[config.mk]
export PLATFORM = ihp-sg13g2
export DESIGN_NAME = uart_rx
export DESIGN_NICKNAME = d
export VERILOG_FILES = /design/src/rtl/uart_rx.sv
export SDC_FILE = /design/constraint.sdc
export NUM_CORES = 1
export LEC_CHECK = 0
export BUFFER_PORTS_ARGS = -buffer_cell sg13g2_buf_2
export CAP_MARGIN = 15
export CORE_MARGIN = 24
export CORE_UTILIZATION = 50
export DETAILED_ROUTE_END_ITERATION = 7
export PLACE_DENSITY = 0.77
export SETUP_SLACK_MARGIN = 0.15
export SYNTH_ARGS = -nofsm -noshare
export SYNTH_HDL_FRONTEND = slang
export SYNTH_SLANG_ARGS = --single-unit
export TNS_END_PERCENT = 100
[constraint.sdc]
create_clock -name clk -period 1.5 [get_ports clk]
set_input_delay 0.45 -clock clk [delete_from_list [all_inputs] [get_ports clk]]
set_output_delay 0.45 -clock clk [all_outputs]
set_load 0.05 [all_outputs]
[src/rtl/uart_rx.sv]
// uart_rx: 16x oversampled serial receiver.
// Mid-bit sampling, stop-bit check, one-clk done strobe.
module uart_rx #(
   parameter int NB_DATA = 8,
   parameter int NB_STOP = 16
) (
   input  logic               clk,
   input  logic               i_rst,
   input  logic               i_tick,
   input  logic               i_rx,
   output logic [NB_DATA-1:0] o_data,
   output logic               o_rx_done,
   output logic               o_frame_err
);

   localparam int TW_RAW = $clog2(NB_STOP);
   localparam int TW     = (TW_RAW > 4) ? TW_RAW : 4;
   localparam int BW     = (NB_DATA > 1) ? $clog2(NB_DATA) : 1;

   localparam logic [TW-1:0] TICK_MID  = TW'(7);
   localparam logic [TW-1:0] TICK_END  = TW'(15);
   localparam logic [TW-1:0] TICK_STOP = TW'(NB_STOP - 1);
   localparam logic [BW-1:0] BIT_LAST  = BW'(NB_DATA - 1);

   typedef enum logic [1:0] {
      IDLE,
      START,
      DATA,
      STOP
   } state_t;

   state_t state_q, state_d;

   logic rx_meta;
   logic rx_s;

   logic [TW-1:0]      tick_cnt_q, tick_cnt_d;
   logic [BW-1:0]      bit_cnt_q,  bit_cnt_d;
   logic [NB_DATA-1:0] shift_q,    shift_d;
   logic [NB_DATA-1:0] data_q,     data_d;
   logic               done_q,     done_d;
   logic               ferr_q,     ferr_d;

   // two-flop synchroniser; idle-high so reset never fakes a start edge
   always_ff @(posedge clk) begin
      if (i_rst) begin
         rx_meta <= 1'b1;
         rx_s    <= 1'b1;
      end else begin
         rx_meta <= i_rx;
         rx_s    <= rx_meta;
      end
   end

   // state, counters and output registers
   always_ff @(posedge clk) begin
      if (i_rst) begin
         state_q    <= IDLE;
         tick_cnt_q <= '0;
         bit_cnt_q  <= '0;
         shift_q    <= '0;
         data_q     <= '0;
         done_q     <= 1'b0;
         ferr_q     <= 1'b0;
      end else begin
         state_q    <= state_d;
         tick_cnt_q <= tick_cnt_d;
         bit_cnt_q  <= bit_cnt_d;
         shift_q    <= shift_d;
         data_q     <= data_d;
         done_q     <= done_d;
         ferr_q     <= ferr_d;
      end
   end

   // next-state: start qualify at 8 ticks, then one sample every 16
   always_comb begin
      state_d    = state_q;
      tick_cnt_d = tick_cnt_q;
      bit_cnt_d  = bit_cnt_q;
      shift_d    = shift_q;
      data_d     = data_q;
      done_d     = 1'b0;
      ferr_d     = ferr_q;

      unique case (state_q)
         IDLE: begin
            if (!rx_s) begin
               state_d    = START;
               tick_cnt_d = '0;
            end
         end

         START: begin
            if (i_tick) begin
               if (tick_cnt_q == TICK_MID) begin
                  if (!rx_s) begin
                     state_d    = DATA;
                     tick_cnt_d = '0;
                     bit_cnt_d  = '0;
                  end else begin
                     state_d = IDLE;
                  end
               end else begin
                  tick_cnt_d = tick_cnt_q + TW'(1);
               end
            end
         end

         DATA: begin
            if (i_tick) begin
               if (tick_cnt_q == TICK_END) begin
                  tick_cnt_d = '0;
                  shift_d    = {rx_s, shift_q[NB_DATA-1:1]};
                  if (bit_cnt_q == BIT_LAST) begin
                     state_d = STOP;
                  end else begin
                     bit_cnt_d = bit_cnt_q + BW'(1);
                  end
               end else begin
                  tick_cnt_d = tick_cnt_q + TW'(1);
               end
            end
         end

         STOP: begin
            if (i_tick) begin
               if (tick_cnt_q == TICK_STOP) begin
                  state_d = IDLE;
                  data_d  = shift_q;
                  ferr_d  = ~rx_s;
                  done_d  = 1'b1;
               end else begin
                  tick_cnt_d = tick_cnt_q + TW'(1);
               end
            end
         end

         default: begin
            state_d = IDLE;
         end
      endcase
   end

   assign o_data      = data_q;
   assign o_rx_done   = done_q;
   assign o_frame_err = ferr_q;

endmodule

==> results of run 1 <==
per-stage QoR:
stage | worst slack [ns] | cell area, um2
floorplan | 0.305 | 2910
global placement | 0.144 | 2980
detailed placement | 0.109 | 2980
CTS | 0.314 | 3130
global route | 0.190 | 3130
finish | 0.306 | 3130
flip-flops by register name (all words and copies together), names as in the netlist:
signal,cells
tick_cnt_q,4
bit_cnt_q,3
rx_s,1
o_rx_done,1
state_q,2
rx_meta,1
o_frame_err,1
shift_q,8
o_data,8
Yosys cell counts (all sizes together), types with 3 or more instances:
master	n	area (um2)
nand2	39	316
dfrbpq	29	1420
a21oi	22	205
buf	10	154
nor2	10	76.2
inv	7	38.1
nand3	7	63.5
or2	5	45.4
a221oi	4	58.1
and2	4	36.3
nand2b	4	36.3
o21ai	4	36.3
a22oi	3	32.5
nor3	3	34.5
routing by layer:
metal   up-vias  part of all wire  global-route usage
Metal1      651                 -                   -
Metal2      508              0.52               0.119
Metal3       40              0.44              0.0677
Metal4        2             0.042                   0
Metal5        -           0.00047                   0
layout by cell type (no fill, tap or decap), types with 5 or more instances in the layout:
| master | count |
|---|---|
| dfrbpq_1 | 29 |
| tiehi | 29 |
| nand2_2 | 9 |
| nor2_1 | 9 |
| nand2_1 | 30 |
| a21oi_1 | 21 |
| or2_1 | 5 |
| nand3_1 | 7 |
| inv_1 | 10 |
| buf_2 | 14 |
| buf_4 | 10 |
| buf_1 | 12 |
cell type report:
type                            count  area, um2
Timing Repair Buffer               27        229
Clock buffer                        9        131
Inverter                            7       38.1
Clock inverter                      3       16.3
Tie cell                           29        210
Multi-Input combinational cell    116       1090
Fill cell                         282       1870
Sequential cell                    29       1420
cells by family (layout without fill, tap and decap cells):
family,after synthesis,after routing,share of synthesized area
buffers and inverters,17,46,0.0710
other,1,29,0.00268
and+or+nand+nor,79,79,0.257
AOI/OAI and AO/OA,34,34,0.127
DFF,29,29,0.525
xor gates and xnor gates,2,2,0.0107
muxes,1,1,0.00670
where the power goes:
part / switching, uW / internal [uW]
Sequential: 5.55 / 1050
Clock: 187 / 225
Combinational: 25.1 / 12.5
critical path, cell delays in order (launching register included):
cell and delay (ns):
dfrbpq_1 0.28, and4_1 0.25, buf_1 0.12, nand3_1 0.12, buf_1 0.17, nand2_1 0.07
a21oi_1 0.06
worst max path at each step:
stage                        startpoint      endpoint  slack (ns)  depth (start not counted)
after detailed placement         i_tick     o_data[1]        0.11                          6
after CTS                 tick_cnt_q[0]    shift_q[2]        0.31                          6
after global routing      tick_cnt_q[0]     o_data[2]        0.19                          6
after floorplan                  i_tick  bit_cnt_q[2]        0.31                          6
final                     tick_cnt_q[0]    shift_q[1]        0.31                          6
after global placement           i_tick    shift_q[3]        0.14                          7
==> flow_metrics.tcl, run 1 <==
set metrics [dict create \
    fmax_mhz 838 \
    drt-metal2-wl_mm 2.20 \
    vias_per_cell 5.46 \
    holdPathEnd "rx_s" \
    holdCritPathClass "reg -> reg" \
    antenna_cells 0 \
    routabilityCongestion 0.465 \
    syn_area_per_cell_um2 16.6 \
    setup_tns_ns 0 \
    die_h_um 122 \
    instances_no_fill 220 \
    worstReg2RegStart "tick_cnt_q[0]" \
    cp_data_arrival_time_ns 1.28 \
    synth.cell_area_um2 2710 \
    grt_pass1_wl_mm 7.14 \
    status "finished, final reports clean" \
    final.period_utilization 0.796 \
    wl_per_cell_um 19.3 \
    root_buffer "buf_4" \
    power.density_nw_per_um2 479 \
    p_leak_uw 0.125 \
    dr_wl_metal4_um 180 \
    io_pins 14 \
    drtIter0Drc 154 \
    routed_wl_mm 4.24 \
    syn-instance-count 163 \
    syn_to_final_growth_pct 15.7 \
    critPathKind "reg -> reg" \
    min_path_cells 1 \
    clock_latency_ns 0.21 \
    fin_nets 223 \
    startpoint_type "register" \
    tightestPinTransition_ns 0.229 \
    fp.coreArea_um2 5000 \
    power_uw 1500 \
    clkTransAtPathRegs_ns 0.04 \
    whs_ns 0.289 \
    dieWidth_um 122 \
    grt_pass1_vias 1217 \
    finClkSkew_ns 0.00527 \
    ys_ff_latch 29 \
    clock-sinks 29 \
    holdBufCountCts 0 \
    relSlewSlack 0.909 \
    port_buffers 13 \
    place_inst 208 \
    finalMaxSlewViolations 0 \
    dpl.hpwl_mm 3.24 \
    setup_violations 0 \
    fp-row-count 18 \
    antenna_found_initial 0 \
    design.die.area_um2 14800 \
    r2r_cells 6 \
    ys.warnings.count 1 \
    grt_max_degree 9 \
    num_vias 1201 \
    irDropWorstVdd_mv 4.35 \
    end_kind "register" \
    htreeDepth 3 \
    cts-resized-gates 0 \
    ant_nets 0 \
    cts_tree "built" \
    crit_required_ns 1.59 \
    tap_cells 0 \
    cts_setup_buffers 0 \
    worstReg2RegEnd "shift_q[1]" \
    hold_violations 0 \
    hold_start "rx_meta" \
    final_util 0.627 \
    grt_overflow 0 \
    drive_gt1_frac 0.173 \
    route.detailed.drc 0 \
    fin_crit_ns 1.19 \
    yosysSeqAreaShare 0.525 \
    metal3_wirelength_mm 1.86 \
    drv_fanout 0 \
    yosys.cell_types.count 31 \
    clockBufferDepth 2 \
    first_pass_iters 4 \
    track_usage 0.0452 \
    rsz0062_at_grt "no" \
    cts_buffers 9 \
    r2r_slack_ns 0.31 \
    synthFlopType "dfrbpq_1" \
    drv_cap 0 \
    critical_path.max_fanout 8 \
    start_util 0.542 \
]
(Power assumes the default switching activity.)
==> run 2: changes to the inputs <==
clock period = 1.1 ns   (was 1.5 ns; I/O delays follow)
==> flow_metrics.tcl, run 2 (synthesis gave the netlist of run 1 again) <==
set metrics [dict create \
    antenna_cells 0 \
    critical_path.max_fanout 7 \
    clockBufferDepth 2 \
    final.period_utilization 0.954 \
    root_buffer "buf_4" \
    slowest_delay_ns 0.23 \
    worstReg2RegStart "tick_cnt_q[1]" \
    htreeDepth 3 \
    tap_cells 0 \
    mostFrequentLayoutCells "tiehi, nand2_2, dfrbpq_1" \
    drv_fanout 0 \
    swShare 0.147 \
    grt_pass1_wl_mm 7.68 \
    cts_buffers 9 \
    clkTransAtPathRegs_ns 0.04 \
    drv_cap 0 \
    whs_ns 0.277 \
    clock_latency_ns 0.22 \
    p_switching_uw 303 \
    hold_violations 0 \
    dieWidth_um 122 \
    relSlewSlack 0.922 \
    grt_pass1_vias 1238 \
    crit_path_cell_trace "and4_2 -> buf_1 -> nand3_1 -> o21ai_1 -> and3_1" \
    end_kind "register" \
    wl_per_cell_um 21.3 \
    crit_required_ns 1.19 \
    cts_tree "built" \
    hold_start "i_rx" \
    startpoint "tick_cnt_q[1]" \
    status "finished, final reports clean" \
    io_pins 14 \
    num_vias 1328 \
    cp_data_arrival_time_ns 1.14 \
    p_int_uw 1760 \
    fmax_mhz 953 \
    holdCritPathClass "in -> reg" \
    pre_cts_ws_ns -0.142 \
    finClkSkew_ns 0.00617 \
    syn_to_final_growth_pct 31.4 \
    design.die.area_um2 14800 \
    setup_tns_ns 0 \
    clkPwrFrac 0.272 \
    power.density_nw_per_um2 579 \
    setup_violations 0 \
    critPathBufInv 1 \
    critPathKind "reg -> reg" \
    crit_slowest_cell "and4_2" \
    startpoint_type "register" \
    fp.coreArea_um2 5000 \
    start_util 0.542 \
    vias_per_cell 5.53 \
    ant_nets 0 \
    pwr-share-comb 0.032 \
    irDropWorstVdd_mv 8.14 \
    rsz0062_at_grt "yes" \
    dpl.hpwl_mm 3.40 \
    fin_ws_ns 0.0502 \
    routed_wl_mm 5.10 \
    fin_nets 243 \
    tightestPinTransition_ns 0.196 \
    port_buffers 13 \
    critPathTopFamily "simple AND/OR/NAND/NOR gates" \
    antenna_found_initial 0 \
    seq_power_share 0.696 \
    route.detailed.drc 0 \
    final_util 0.712 \
    drtIter0Drc 159 \
    clock-sinks 29 \
    grt_overflow 0 \
    p_leak_uw 0.114 \
    first_pass_iters 4 \
    track_usage 0.0475 \
    routabilityCongestion 0.456 \
    die_h_um 122 \
    final_common_cell "tiehi" \
    fp-row-count 18 \
    fin_crit_ns 1.05 \
    grt_max_degree 9 \
    finalMaxSlewViolations 0 \
    drive_gt1_frac 0.354 \
]
==> run 2: path summary, 6_finish.rpt <==
check	to	slack [ns]	cells after the start
worst max-delay path	bit_cnt_q[2]	0.05	5
worst min register to register	rx_s	0.28	1
worst max register to register	bit_cnt_q[2]	0.05	5
worst min-delay path	rx_meta	0.28	2
==> run 2: layout make-up <==
type	count	area, um2
inverter	7	38.1
sequential	29	1430
fill	217	1440
multi-input combinational	116	1220
tie	29	210
clock buffer	9	131
timing repair buffer	47	506
clock inverter	3	16.3
==> run 2: metrics by stage <==
| stage | total power (uW) | cell area, um2 | cells |
|---|---|---|---|
| 2_1_floorplan | 1490 | 2930 | 191 |
| 3_3_place_gp | 1500 | 3090 | 216 |
| 3_5_place_dp | 1500 | 3090 | 216 |
| 4_1_cts | 2070 | 3400 | 233 |
| 5_1_grt | 2130 | 3560 | 240 |
| 6_report | 2060 | 3560 | 240 |
==> run 2: worst register-to-register path, stage by stage (launching register included) <==
cell and delay, ns:
dfrbpq_2 0.20, and4_2 0.23, buf_1 0.09, nand3_1 0.13
o21ai_1 0.14, and3_1 0.14
==> run 2: what timing repair did <==
item / in CTS / in global routing
gates resized for setup: 25 / 17
setup buffers: 5 / 7
endpoints found under the hold margin: 0 / 0
hold buffers: 0 / 0
endpoints found under the setup margin: 26 / 27
pin swaps: 5 / 12
==> run 2: power by group through the flow <==
| stage | Combinational [uW] | Clock [uW] | Sequential (uW) |
|---|---|---|---|
| CTS | 58.0 | 576 | 1430 |
| global route | 71.9 | 626 | 1430 |
| floorplan | 41.2 | 0 | 1450 |
| detailed placement | 54.3 | 0 | 1450 |
| global placement | 51.8 | 0 | 1450 |
| finish | 65.6 | 561 | 1430 |
==> run 2: per-layer routing <==
layer | track usage | wire, um | up-vias
Metal5 | 0 | 0 | -
Metal4 | 0 | 231 | 0
Metal3 | 0.0704 | 2020 | 44
Metal2 | 0.126 | 2850 | 590
Metal1 | - | - | 694
==> run 3: changes to the inputs <==
ABC_CLOCK_PERIOD_IN_PS = 1100   (was unset)
BUFFER_PORTS_ARGS = unset   (was -buffer_cell sg13g2_buf_2)
DONT_BUFFER_PORTS = 1   (was unset)
PLACE_DENSITY = 0.74   (was 0.77)
SKIP_LAST_GASP = 1   (was unset)
==> flow_metrics.tcl, run 3 (synthesis gave the netlist of run 1 again) <==
set metrics [dict create \
    dpl.hpwl_mm 3.11 \
    fill_cells 226 \
    mostFrequentLayoutCells "tiehi, dfrbpq_1, nand2_2" \
    dr_wl_metal4_um 211 \
    instances_no_fill 227 \
    fin_crit_ns 1.08 \
    start_util 0.542 \
    grt_max_degree 29 \
    routed_wl_mm 4.66 \
    whs_ns 0.163 \
    route.detailed.drc 0 \
    holdBufCountCts 0 \
    holdCritPathClass "in -> reg" \
    antenna_found_initial 0 \
    end_kind "register" \
    final.period_utilization 0.979 \
    p_int_uw 1750 \
    syn_to_final_growth_pct 25.8 \
    fp-row-count 18 \
    clkTransAtPathRegs_ns 0.04 \
    tightestPinTransition_ns 0.258 \
    metal3_wirelength_mm 1.86 \
    rsz0062_at_grt "yes" \
    relSlewSlack 0.897 \
    port_buffers 0 \
    drv_fanout 0 \
    worstSetupEndpoint "shift_q[7]" \
    startpoint "tick_cnt_q[1]" \
    io_pins 14 \
    pwr-share-comb 0.023 \
    startpoint_type "register" \
    setup_violations 0 \
    r2r_slack_ns 0.02 \
    top_layer_used "Metal4" \
    cp_data_arrival_time_ns 1.17 \
    clock-sinks 29 \
    cts_tree "built" \
    die_h_um 122 \
    tap_cells 0 \
    final_util 0.682 \
    finalMaxSlewViolations 0 \
    fp.coreArea_um2 5000 \
    critPathKind "reg -> reg" \
    grt_pass1_vias 1221 \
    status "finished, final reports clean" \
    track_usage 0.0461 \
    routabilityCongestion 0.454 \
    design.die.area_um2 14800 \
    power_uw 2040 \
    dieWidth_um 122 \
    drtIter0Drc 184 \
    crit_required_ns 1.19 \
    clock_latency_ns 0.22 \
    place_inst 199 \
    fin_nets 230 \
    swShare 0.141 \
    drt-metal2-wl_mm 2.59 \
    vias_per_cell 5.62 \
    p_switching_uw 288 \
    clockBufferDepth 2 \
    grt_overflow 0 \
    clkPwrFrac 0.274 \
    htreeDepth 3 \
    worstReg2RegEnd "shift_q[7]" \
    p_leak_uw 0.122 \
    seq_power_share 0.702 \
    first_pass_iters 4 \
    irDropWorstVdd_mv 3.05 \
    critical_path.max_fanout 8 \
    drive_gt1_frac 0.300 \
    fmax_mhz 929 \
    setup_tns_ns 0 \
    r2r_cells 6 \
    power.density_nw_per_um2 599 \
    num_vias 1275 \
    hold_violations 0 \
    final_common_cell "tiehi" \
    wl_per_cell_um 20.5 \
    ant_nets 0 \
    antenna_cells 0 \
    root_buffer "buf_4" \
    cts_buffers 9 \
    drv_cap 0 \
    finClkSkew_ns 0.00489 \
    worstReg2RegStart "tick_cnt_q[1]" \
    grt_pass1_wl_mm 7.26 \
]
-- run 3: final cells by class --
| type | instances | area, um2 | share of cell area |
|---|---|---|---|
| clock buffer | 9 | 131 | 0.0384 |
| clock inverter | 3 | 16.3 | 0.00479 |
| inverter | 7 | 38.1 | 0.0112 |
| multi-input combinational | 116 | 1200 | 0.354 |
| sequential | 29 | 1430 | 0.420 |
| tie | 29 | 210 | 0.0618 |
| timing repair buffer | 34 | 376 | 0.110 |
-- run 3: power groups by stage --
stage / Clock (uW) / Sequential, uW / Combinational, uW
after CTS: 573 / 1430 / 41.1
after floorplan: 0 / 1450 / 41.2
final: 560 / 1430 / 47.6
after global routing: 617 / 1430 / 53.8
after global placement: 0 / 1450 / 36.0
after detailed placement: 0 / 1450 / 37.9
-- run 3: metal layers --
metal | vias to the layer above | GRT usage
Metal1 | 667 | -
Metal4 | 0 | 0.00420
Metal3 | 42 | 0.0662
Metal2 | 566 | 0.121
Metal5 | - | 0
-- run 3: through the flow --
| stage | worst slack (ns) | instance area [um2] |
|---|---|---|
| final | 0.0233 | 3410 |
| after global routing | -0.0416 | 3410 |
| after CTS | 0.0877 | 3190 |
| after detailed placement | -0.0584 | 2940 |
| after global placement | -0.0637 | 2940 |
| after floorplan | 0.0512 | 2930 |
-- run 3: worst min path at each step --
stage	end	cells after the start	from	slack [ns]
final	o_data[4]	1	i_rst	0.16
after global routing	bit_cnt_q[0]	1	i_rst	0.16
after CTS	state_q[1]	1	i_rst	0.17
after detailed placement	rx_s	1	rx_meta	0.27
after global placement	rx_s	1	rx_meta	0.27
after floorplan	rx_s	1	rx_meta	0.27
-- run 3: critical path, cell delays in order (launching register included) --
cell	delay, ns
dfrbpq_2	0.20
and4_2	0.24
buf_1	0.09
and3_2	0.17
buf_8	0.11
nand2_1	0.06
a21oi_1	0.08
-- run 3: repair_timing --
action	CTS	global route
endpoints found under the hold margin	0	0
endpoints found under the setup margin	27	27
pin swaps	22	15
resized for setup	9	29
setup buffers	10	6
